### src/rtl/lea_byte_loader.sv
// Byte-serial loader for the LEA register bank: steers each accepted byte into one
// 8-bit register via a one-hot enable, then holds the full bank until the core acks.
module lea_byte_loader #(
  parameter int NBYTES = 16,
  parameter int CW     = 5
) (
  input  logic              Clk,
  input  logic              Reset,
  input  logic              in_valid,
  input  logic [7:0]        in_data,
  output logic              in_ready,
  input  logic              clear,
  output logic [NBYTES-1:0] reg_ce,
  output logic [7:0]        reg_din,
  output logic              blk_valid,
  input  logic              blk_ack,
  output logic [CW-1:0]     byte_cnt
);

  typedef enum logic {LOAD = 1'b0, FULL = 1'b1} state_t;

  state_t        state_reg, state_next;
  logic [CW-1:0] cnt_reg, cnt_next;
  logic          accept;
  logic          last;

  assign last = (cnt_reg == CW'(NBYTES - 1));

  always_ff @(posedge Clk) begin
    if (Reset) begin
      state_reg <= LOAD;
      cnt_reg   <= '0;
    end else begin
      state_reg <= state_next;
      cnt_reg   <= cnt_next;
    end
  end

  // Reset and clear both gate in_ready, so upstream never loses a byte to them.
  always_comb begin
    state_next = state_reg;
    cnt_next   = cnt_reg;
    in_ready   = 1'b0;
    accept     = 1'b0;
    if (clear) begin
      state_next = LOAD;
      cnt_next   = '0;
    end else begin
      case (state_reg)
        LOAD: begin
          in_ready = ~Reset;
          accept   = in_valid & ~Reset;
          if (accept) begin
            if (last) begin
              cnt_next   = '0;
              state_next = FULL;
            end else begin
              cnt_next = cnt_reg + CW'(1);
            end
          end
        end
        FULL: begin
          if (blk_ack) state_next = LOAD;
        end
        default: state_next = LOAD;
      endcase
    end
  end

  // Bit k fires only when the accepted byte belongs to register k.
  for (genvar gi = 0; gi < NBYTES; gi++) begin : g_ce
    assign reg_ce[gi] = accept && (cnt_reg == CW'(gi));
  end

  assign reg_din   = in_data;
  assign blk_valid = (state_reg == FULL);
  assign byte_cnt  = cnt_reg;

endmodule

### config.mk
export PLATFORM = ihp-sg13g2
export DESIGN_NAME = lea_byte_loader
export DESIGN_NICKNAME = d
export VERILOG_FILES = /design/src/rtl/lea_byte_loader.sv
export SDC_FILE = /design/constraint.sdc
export NUM_CORES = 1
export LEC_CHECK = 0
export ABC_AREA = 1
export BUFFER_PORTS_ARGS = -buffer_cell sg13g2_buf_2
export CORE_AREA = 20 20 83 86
export DETAILED_ROUTE_END_ITERATION = 8
export DIE_AREA = 0 0 103 106
export PLACE_DENSITY_LB_ADDON = 0.08
export SYNTH_ARGS = -nofsm -noshare
export SYNTH_HDL_FRONTEND = slang
export SYNTH_SLANG_ARGS = --single-unit
### constraint.sdc
create_clock -name Clk -period 0.8 [get_ports Clk]
set_input_delay 0.16 -clock Clk [delete_from_list [all_inputs] [get_ports Clk]]
set_output_delay 0.16 -clock Clk [all_outputs]
set_load 0.01 [all_outputs]
* Word level (Yosys, flattened, before mapping) *
Index checks and enable logic that the tools add are counted.
W data, S select, Z words.

storage, ports and cells
  flip-flop bits (word level) = 6
  output and inout port bits = 31

cells by class
  add/sub/neg operators = 1
  eq/ne operators = 15
  mux-type cells = 9
  bitwise logic cells = 3
  reduce and logical (&&, ||, !) cells = 19

operators by type and width
  operator               count
  $eq A5 B4 Y1 const B   8
  $eq A5 B3 Y1 const B   4
  $logic_and A1 B1 Y1    16
  $eq A5 B2 Y1 const B   2
  $mux W1                7
  $add A5 B1 Y5 const B  1
  $eq A5 B1 Y1 const B   1
  $logic_not A5 Y1       1
  $mux W5                1
  $not A1 Y1             2
  $pmux W1 S2            1
  $reduce_and A2 Y1      1
  $reduce_or A2 Y1       1
  $and A1 B1 Y1          1

* Logic depth before layout (Yosys ltp) *
Gate-level depths: netlist of run 1.

  word-level depth = 5
  mapped depth = 5

* Least setup slack after synthesis of run 1 *
Ideal clock, no wire load.

  path type = reg-to-output
  start point = reg state_reg (netlist: blk_valid)
  end point = out reg_ce[0]
  arrival = 686 ps
  data required time = 640 ps
  path slack = -46 ps
  stages on the path, launching flop included = 5
  buffers on the path = 0
  path through = dfrbpq_1 -> nand2b_2 -> nor3_2 -> nand2_2 -> nor2_1

between the ends
  cells in the longest elaborated chain, start to end = 3

RTL lines
  element                 line  RTL
  from (decl)             22    state_t state_reg, state_next;
  from (signal assigned)  34    state_reg <= state_next;
  $mux W1                 49    case (state_reg)
  $mux W1                 45    if (clear) begin
  $logic_and A1 B1 Y1     72    assign reg_ce[gi] = accept && (cnt_reg == CW'(gi));
  to (decl)               13    output logic [NBYTES-1:0] reg_ce,

Every way passes these cells.

* Worst setup path in the final report of run 1 *
  start point = reg state_reg (netlist: blk_valid)
  end point = out reg_ce[4]

Same word-level chain as after synthesis.

==> results of run 1 <==
-- per-layer routing --
layer,global-route usage,vias up
Metal2,0.0772,221
Metal3,0.0497,11
Metal5,0,-
Metal1,-,299
Metal4,0.00184,0
-- cell usage in the layout, fill, tap and decap left out --
cell	n
o21ai_1	1
nor3_2	2
buf_1	14
a21oi_1	5
buf_4	1
inv_2	1
nand2_1	9
tiehi	6
nor2_2	16
dfrbpq_1	4
buf_8	1
dfrbpq_2	2
nand2_2	6
nand2b_1	1
buf_2	30
nand3_1	1
nand2b_2	1
nor2b_1	3
inv_1	5
nor2_1	7
-- logic make-up (layout without fill, tap and decap cells) --
| family | after synthesis | in the layout |
|---|---|---|
| buf+inv | 14 | 52 |
| other cells | 1 | 6 |
| simple gates | 46 | 46 |
| flops | 6 | 6 |
| compound gates | 6 | 6 |
-- power groups by stage --
stage                     Sequential, uW  Combinational, uW  Clock, uW
after CTS                            410               57.1        170
after detailed placement             415               51.7          0
after floorplan                      416               37.2          0
final                                410               60.7        163
after global routing                 410               68.5        186
after global placement               415               51.7          0
-- through the flow --
stage	util	total power, uW	hold WS, ns
5_1_grt	0.342	664	0.217
4_1_cts	0.326	637	0.204
3_5_place_dp	0.306	467	0.320
3_3_place_gp	0.306	467	0.320
2_1_floorplan	-	453	0.278
6_report	0.342	634	0.207
-- tightest hold or removal path, cell delays in order --
cell	delay [ns]
buf_2	0.05
nand2b_1	0.06
a21oi_1	0.05
-- final cells by class --
| cell class | count | area share |
|---|---|---|
| inverters | 6 | 0.0267 |
| tie cells | 6 | 0.0338 |
| clock buffers | 4 | 0.0267 |
| multi-input cells | 52 | 0.390 |
| repair buffers | 42 | 0.293 |
| flip-flops and latches | 6 | 0.231 |
-- sequential cells by signal (all words and copies together) (netlist names) --
register   count
byte_cnt       5
blk_valid      1
-- repair_timing --
action                                  4_1_cts  5_1_grt
resized for setup                             3       13
endpoints found under the setup margin       18       21
setup buffers                                 2        1
pin swaps                                     3        4
hold buffers                                  0        0
-- path summary, 6_finish.rpt --
path              slack, ns           to   startpoint  cells after the start
hold / removal         0.21    blk_valid      blk_ack                      3
setup reg to reg       0.01    blk_valid  byte_cnt[0]                      5
hold reg to reg        0.37  byte_cnt[3]  byte_cnt[3]                      2
setup / recovery      -0.27    reg_ce[4]    blk_valid                      6
==> flow_summary.yaml, run 1 <==
floorplan:
  tapCellCount: 0
  dieArea_um2: 10900
  fp.dieW_um: 103
  fp.dieH_um: 106
  initial_core_util: 0.219
  core.rowCount: 16
  core_um2: 3770
  ioPinCount: 44
synthesis:
  synthTopCellsByCount: "nor2_1, nand2_1, buf_1"
  synth_compound_area_frac: 0.0658
  synth_comb_area_leader: "simple AND/OR/NAND/NOR gates"
  yosysMostFrequentCell: "nor2_1"
  syn_area_per_cell_um2: 11.3
  synth.area.top_cells: "dfrbpq_1, nor2_1, nand2_1"
  synth_cell_types: 17
  yosysTopAreaCellShare: 0.355
  syn_area_um2: 827
  synth_area_leader_cell: "dfrbpq_1"
  ys_ff_latch: 6
  ys.flop_type: "dfrbpq_1"
  synthMuxAreaShare: 0
  yosysWarnings: 1
  synth-seq-area-share: 0.355
  yosys.area_share.simple: 0.458
  synthCells: 73
  synth_xor_xnor_area_share: 0
setup_path:
  endpoint_kind: "primary output"
  critPathLaunchType: "flop"
  path_buf_inv: 2
  crit_type: "reg2out"
  slowest_delay_ns: 0.19
  cp_slowest_cell: "dfrbpq_2"
  cp_max_fo: 4
  required_ns: 0.64
  crit_arrival_ns: 0.91
  path_cells: "nand2b_2 -> nor3_2 -> buf_8 -> nand2_2 -> nor2_2 -> buf_2"
  crit_family: "simple AND/OR/NAND/NOR gates"
placed_design:
  placedCellCount: 109
  port-buffer-count: 27
  dp_slack_ns: -0.216
  placed_area_um2: 1160
  gp_congestion: 0.526
  place_hpwl_um: 1890
cts:
  clk_pin_slew_ns: 0.04
  cts_tree: "built"
  clockRootBuffer: "buf_2"
  numCtsBuffers: 3
  clk_latency_ns: 0.15
  htreeDepth: 1
  cts.path.max_buffers: 2
  cts_sinks: 6
routing:
  via_per_inst: 4.58
  drtPass1Iterations: 2
  wl_um: 2280
  post_drt_wl_per_cell_um: 19.7
  dr.first_iter.drc_count: 20
  routed.top_layer: "Metal4"
  drc: 0
  route.metal3.wl_um: 1050
  num_vias: 531
  routed-wl-metal4_um: 31
  detail-route-antenna-nets: 0
  wirelength_metal2_um: 1200
global_routing:
  grt_max_degree: 6
  grt-ovfl-total: 0
  grt_pass1_vias: 582
  grt_use_total: 0.0311
  grt_pass1_wl_um: 3620
  grt_antenna_before_repair: 0
job:
  cap_violations: 0
power_and_ir_drop:
  comb_power_share: 0.096
  p_leak_uw: 0.157
  p_clk_frac: 0.257
  internal_power_uw: 525
  p_sw_uw: 109
  p_seq_frac: 0.647
  power_density_nw_per_um2: 492
  p_sw_frac: 0.172
  ir_worst_vdd_mv: 6.72
final_layout:
  ff_latch_area_um2: 298
  fillers: 276
  multi_input_area_um2: 503
  final-instance-count-excl-fill: 116
  area_growth_syn_to_layout_pct: 55.9
  diodes: 0
  design_area_um2: 1290
  nets: 130
  drive_above_1_share: 0.517
sta:
  fin_ws_ns: -0.270
  fin_worst_skew_ns: 0.00159
  drv_fanout: 0
  rsz0062_at_grt: "true"
  clock.fmax_mhz: 934
  timing.final.crit_period_ns: 1.07
  drv_slew: 0
  slew_headroom: 0.930
  finalCritPeriodShare: 1.34
  final_hold_viol_count: 0
  finalSetupTns_ns: -3.94
  worst_pin_slew_ns: 0.176
  setup_viol: 16
status:
  failed_checks: "setup timing"
  status: "complete, but fails checks"
worst_hold_path:
  holdCritPathClass: "in2reg"
Power figures use the tool's default switching activity.
==> run 2, diff against run 1 <==
Settings changed: GPL_TIMING_DRIVEN set to 0.
==> run 2 against run 1 <==
The run still ends with setup timing unresolved. Routed wire length increased by 17%. Core utilization up 1.9 points. Clock-buffer cell count stayed put. Register-to-register slack got worse by 0.04 ns. Largest cell class unchanged.
==> flow_summary.yaml, run 2 (synthesized netlist as in run 1, its figures left out) <==
cts:
  clk_latency_ns: 0.15
  clockRootBuffer: "buf_2"
  cts_tree: "built"
  numCtsBuffers: 3
  clk_pin_slew_ns: 0.04
  cts.path.max_buffers: 2
  cts_sinks: 6
  htreeDepth: 1
sta:
  drv_fanout: 0
  rsz0062_at_grt: "true"
  timing.final.crit_period_ns: 1.10
  clock.fmax_mhz: 909
  setup_viol: 21
  fin_ws_ns: -0.301
  finalCritPeriodShare: 1.38
  slew_headroom: 0.935
  final_hold_viol_count: 0
  worst_pin_slew_ns: 0.163
  drv_slew: 0
  fin_worst_skew_ns: 0.00363
global_routing:
  grt_antenna_before_repair: 0
  grt_max_degree: 7
  grt-ovfl-total: 0
  grt_pass1_wl_um: 3770
  grt_pass1_vias: 589
  grt_use_total: 0.0332
floorplan:
  dieArea_um2: 10900
  fp.dieH_um: 106
  tapCellCount: 0
  initial_core_util: 0.219
  core_um2: 3770
  ioPinCount: 44
  fp.dieW_um: 103
  core.rowCount: 16
routing:
  dr.first_iter.drc_count: 21
  drtPass1Iterations: 4
  detail-route-antenna-nets: 0
  drc: 0
  wl_um: 2670
  num_vias: 555
  post_drt_wl_per_cell_um: 21.6
  via_per_inst: 4.48
setup_path:
  crit_family: "simple AND/OR/NAND/NOR gates"
  crit_arrival_ns: 0.94
  r2r_slack_ns: -0.03
  crit_top_cell: "buf_2"
  critPathLaunchType: "flop"
  rr_worst_depth: 7
  cp_slowest_cell: "dfrbpq_2"
  crit_type: "reg2out"
  required_ns: 0.64
  slowest_delay_ns: 0.19
  cp_max_fo: 4
  path_cells: "nand2b_2 -> nor3_2 -> buf_2 -> nand2_2 -> nor2_1 -> buf_2"
  r2r_start: "blk_valid"
  endpoint_kind: "primary output"
  path_buf_inv: 2
  r2r_end: "byte_cnt[3]"
placed_design:
  port-buffer-count: 35
  place_hpwl_um: 2210
  gp_congestion: 0.555
  placedCellCount: 113
  placed_area_um2: 1200
power_and_ir_drop:
  p_leak_uw: 0.157
  power_density_nw_per_um2: 486
  ir_worst_vdd_mv: 3.07
  finalPower_uw: 661
job:
  cap_violations: 0
final_layout:
  multi_input_area_um2: 501
  area_growth_syn_to_layout_pct: 64.5
  design_area_um2: 1360
  layout_commonest_cell: "buf_2"
  nets: 138
  fillers: 261
  diodes: 0
  final-instance-count-excl-fill: 124
  ff_latch_area_um2: 299
  drive_above_1_share: 0.565
  final_cell_mix: "buf_2, nor2_2, buf_1"
  largest_reg_flops: 5
worst_hold_path:
  hp-start: "blk_ack"
  hold_path_end: "blk_valid"
  holdCritPathClass: "in2reg"
  hold_depth: 3
status:
  status: "complete, but fails checks"
  failed_checks: "setup timing"
[run 2: cell count changes in the layout (fill, tap and decap cells not counted)]
cell      previous run  this run
nor2_2              16        14
dfrbpq_2             2         3
a21oi_1              5         4
nor2_1               7         9
dfrbpq_1             4         3
buf_2               30        41
a21oi_2              0         1
buf_1               14        12
buf_4                1         0
[run 2: how the worst max path moves through the flow]
stage                    from          to  slack, ns  cells past startpoint
floorplan               Reset  reg_ce[14]      -0.04                      5
global placement        Reset   reg_ce[1]      -0.27                      7
detailed placement      Reset   reg_ce[4]      -0.28                      7
CTS                 blk_valid   reg_ce[0]      -0.33                      5
global route        blk_valid   reg_ce[0]      -0.36                      6
finish              blk_valid  reg_ce[15]      -0.30                      6
[run 2: worst register-to-register path: cells and delay by family (launching register included)]
family / cells / stage delay (ns)
flip-flops: 1 / 0.19
AO/OA/AOI/OAI: 1 / 0.04
buffers and inverters: 3 / 0.29
AND/OR/NAND/NOR: 3 / 0.21
[run 2: timing repair]
item / in CTS / in global routing
pin swaps: 4 / 8
setup buffers: 2 / 5
endpoints found under the setup margin: 20 / 21
endpoints found under the hold margin: 0 / 0
hold buffers: 0 / 0
gates resized for setup: 5 / 13
[run 2: power breakdown]
group	internal, uW	total, uW	switching, uW
Sequential	409	411	2.23
Clock	87.9	169	80.9
Combinational	37.4	80.6	43.2
Total	534	661	126
[run 2: final cells by class]
class,count,area share
Buffer,8,0.0427
Clock buffer,4,0.0253
Inverter,6,0.0253
Multi-Input combinational cell,52,0.368
Sequential cell,6,0.220
Tie cell,6,0.0320
Timing Repair Buffer,42,0.287
[run 2: routing by layer]
layer / wire length (um) / track usage / share of wire / vias to the layer above
Metal1: - / - / - / 316
Metal4: 3 / 0 / 0.0011 / 0
Metal3: 1450 / 0.0616 / 0.54 / 2
Metal2: 1220 / 0.0726 / 0.45 / 237
Metal5: 0 / 0 / 0 / -
[run 2: metrics by stage]
stage          TNS, ns   util  setup WS (ns)  hold WS, ns
4_1_cts          -5.47  0.335         -0.327        0.201
6_report         -4.65  0.361         -0.301        0.196
3_3_place_gp     -4.42  0.317         -0.266        0.310
2_1_floorplan   -0.502      -        -0.0423        0.278
5_1_grt          -5.78  0.361         -0.362        0.199
3_5_place_dp     -4.59  0.317         -0.285        0.312
==> run 3, diff against run 2 <==
Clock period 0.8 ns to 0.95 ns, I/O delays scaled along.
==> run 3 against run 2 <==
The flow still finishes with violations (setup timing). Clock skew is 0.0019 ns lower. First-iteration DRC count rose by 4.8%. Combinational power shrank 21%. Power shrank 20%. Routed wire length is 0.93% lower. Clock-buffer cell count fell by 1. Clock power is 28% lower. Final cell count is 2.4% lower. Register-to-register slack improved by 0.20 ns. Largest cell class unchanged. Die area stayed put. Worst hold slack gained 0.042 ns. Sequential power is 16% lower.
==> flow_summary.yaml, run 3 (synthesized netlist as in run 1, its figures left out) <==
status:
  status: "complete, but fails checks"
  failed_checks: "setup timing"
power_and_ir_drop:
  finalPower_uw: 530
  power_density_nw_per_um2: 409
  ir_worst_vdd_mv: 2.59
  p_leak_uw: 0.157
setup_path:
  worstSetupEndpoint: "reg_ce[4]"
  r2r_start: "blk_valid"
  cp_max_fo: 4
  required_ns: 0.76
  crit_arrival_ns: 0.94
  rr_worst_depth: 4
  endpoint_kind: "primary output"
  r2r_slack_ns: 0.17
  crit_type: "reg2out"
  r2r_end: "byte_cnt[2]"
  startpoint: "blk_valid"
  critPathLaunchType: "flop"
cts:
  cts.path.max_buffers: 2
  clk_pin_slew_ns: 0.04
  clockRootBuffer: "buf_2"
  cts_tree: "built"
  numCtsBuffers: 3
  htreeDepth: 1
  clk_latency_ns: 0.15
  cts_sinks: 6
floorplan:
  core_um2: 3770
  fp.dieH_um: 106
  initial_core_util: 0.219
  fp.dieW_um: 103
  ioPinCount: 44
  core.rowCount: 16
  dieArea_um2: 10900
  tapCellCount: 0
global_routing:
  use_metal3: 0.0599
  grt_util_metal2: 0.0694
  grt-ovfl-total: 0
  grt_antenna_before_repair: 0
  grt_max_degree: 7
  top_usage_layer: "Metal2"
  metal4_usage: 0
  grt_pass1_vias: 567
  grt_pass1_wl_um: 3630
  grt_use_total: 0.0321
routing:
  via_per_inst: 4.39
  num_vias: 531
  dr.first_iter.drc_count: 22
  post_drt_wl_per_cell_um: 21.9
  detail-route-antenna-nets: 0
  wl_um: 2650
  drtPass1Iterations: 2
  drc: 0
placed_design:
  placed_area_um2: 1180
  place_hpwl_um: 2220
  placedCellCount: 113
  gp_congestion: 0.550
  port-buffer-count: 35
final_layout:
  largest_reg_flops: 5
  diodes: 0
  layout_commonest_cell: "buf_2"
  fillers: 278
  final-instance-count-excl-fill: 121
  final_cell_mix: "buf_2, nor2_2, buf_1"
  area_growth_syn_to_layout_pct: 56.8
  design_area_um2: 1300
  drive_above_1_share: 0.496
  nets: 136
worst_hold_path:
  holdCritPathClass: "in2reg"
sta:
  worst_pin_slew_ns: 0.194
  drv_fanout: 0
  finalCritPeriodShare: 1.19
  fin_ws_ns: -0.178
  drv_slew: 0
  finalSetupTns_ns: -2.56
  clock.fmax_mhz: 887
  fin_worst_skew_ns: 0.00177
  slew_headroom: 0.923
  rsz0062_at_grt: "true"
  timing.final.crit_period_ns: 1.13
  final_hold_viol_count: 0
  setup_viol: 16
  whs_ns: 0.238
job:
  cap_violations: 0
run 3: what timing repair did:
action / 4_1_cts / 5_1_grt
setup endpoints to repair: 16 / 21
setup buffers: 2 / 3
hold buffers: 0 / 0
pin swaps: 2 / 4
resized for setup: 2 / 12
run 3: metal layers:
| layer | up-vias | routed length (um) |
|---|---|---|
| Metal2 | 220 | 1280 |
| Metal4 | 0 | 2 |
| Metal1 | 309 | - |
| Metal3 | 2 | 1360 |
| Metal5 | - | 0 |
run 3: where the power goes:
group	internal, uW	total, uW	switching, uW
clock	62.0	121	58.9
combinational	29.7	63.6	33.9
sequential	344	346	1.87
total	436	530	94.7
run 3: worst max-delay path, stage by stage (launching register included):
cell and delay, ns:
dfrbpq_2 0.19, nand2b_2 0.11, nor3_2 0.17, nand2_2 0.16, nor2_2 0.07, buf_2 0.09
run 3: cell type report:
cell class / instances / area [um^2] / share of cell area
clock buffer: 3 / 27.2 / 0.0210
inverter: 6 / 34.5 / 0.0266
tie: 6 / 43.5 / 0.0336
multi-input combinational: 52 / 484 / 0.373
sequential: 6 / 296 / 0.228
buffer: 8 / 58.1 / 0.0448
timing repair buffer: 40 / 354 / 0.273
run 3: per-stage QoR:
stage / setup slack, ns / util
global route: -0.271 / 0.344
CTS: -0.195 / 0.325
detailed placement: -0.174 / 0.313
finish: -0.178 / 0.344
global placement: -0.167 / 0.313
floorplan: 0.0649 / -
run 3: how the worst min path moves through the flow:
stage                startpoint           to  slack (ns)  depth (start not counted)
finish                  blk_ack    blk_valid        0.24                          3
detailed placement  byte_cnt[4]  byte_cnt[4]        0.31                          1
floorplan              in_valid  byte_cnt[0]        0.31                          2
global placement    byte_cnt[4]  byte_cnt[4]        0.31                          1
global route            blk_ack    blk_valid        0.24                          3
CTS                     blk_ack    blk_valid        0.23                          3
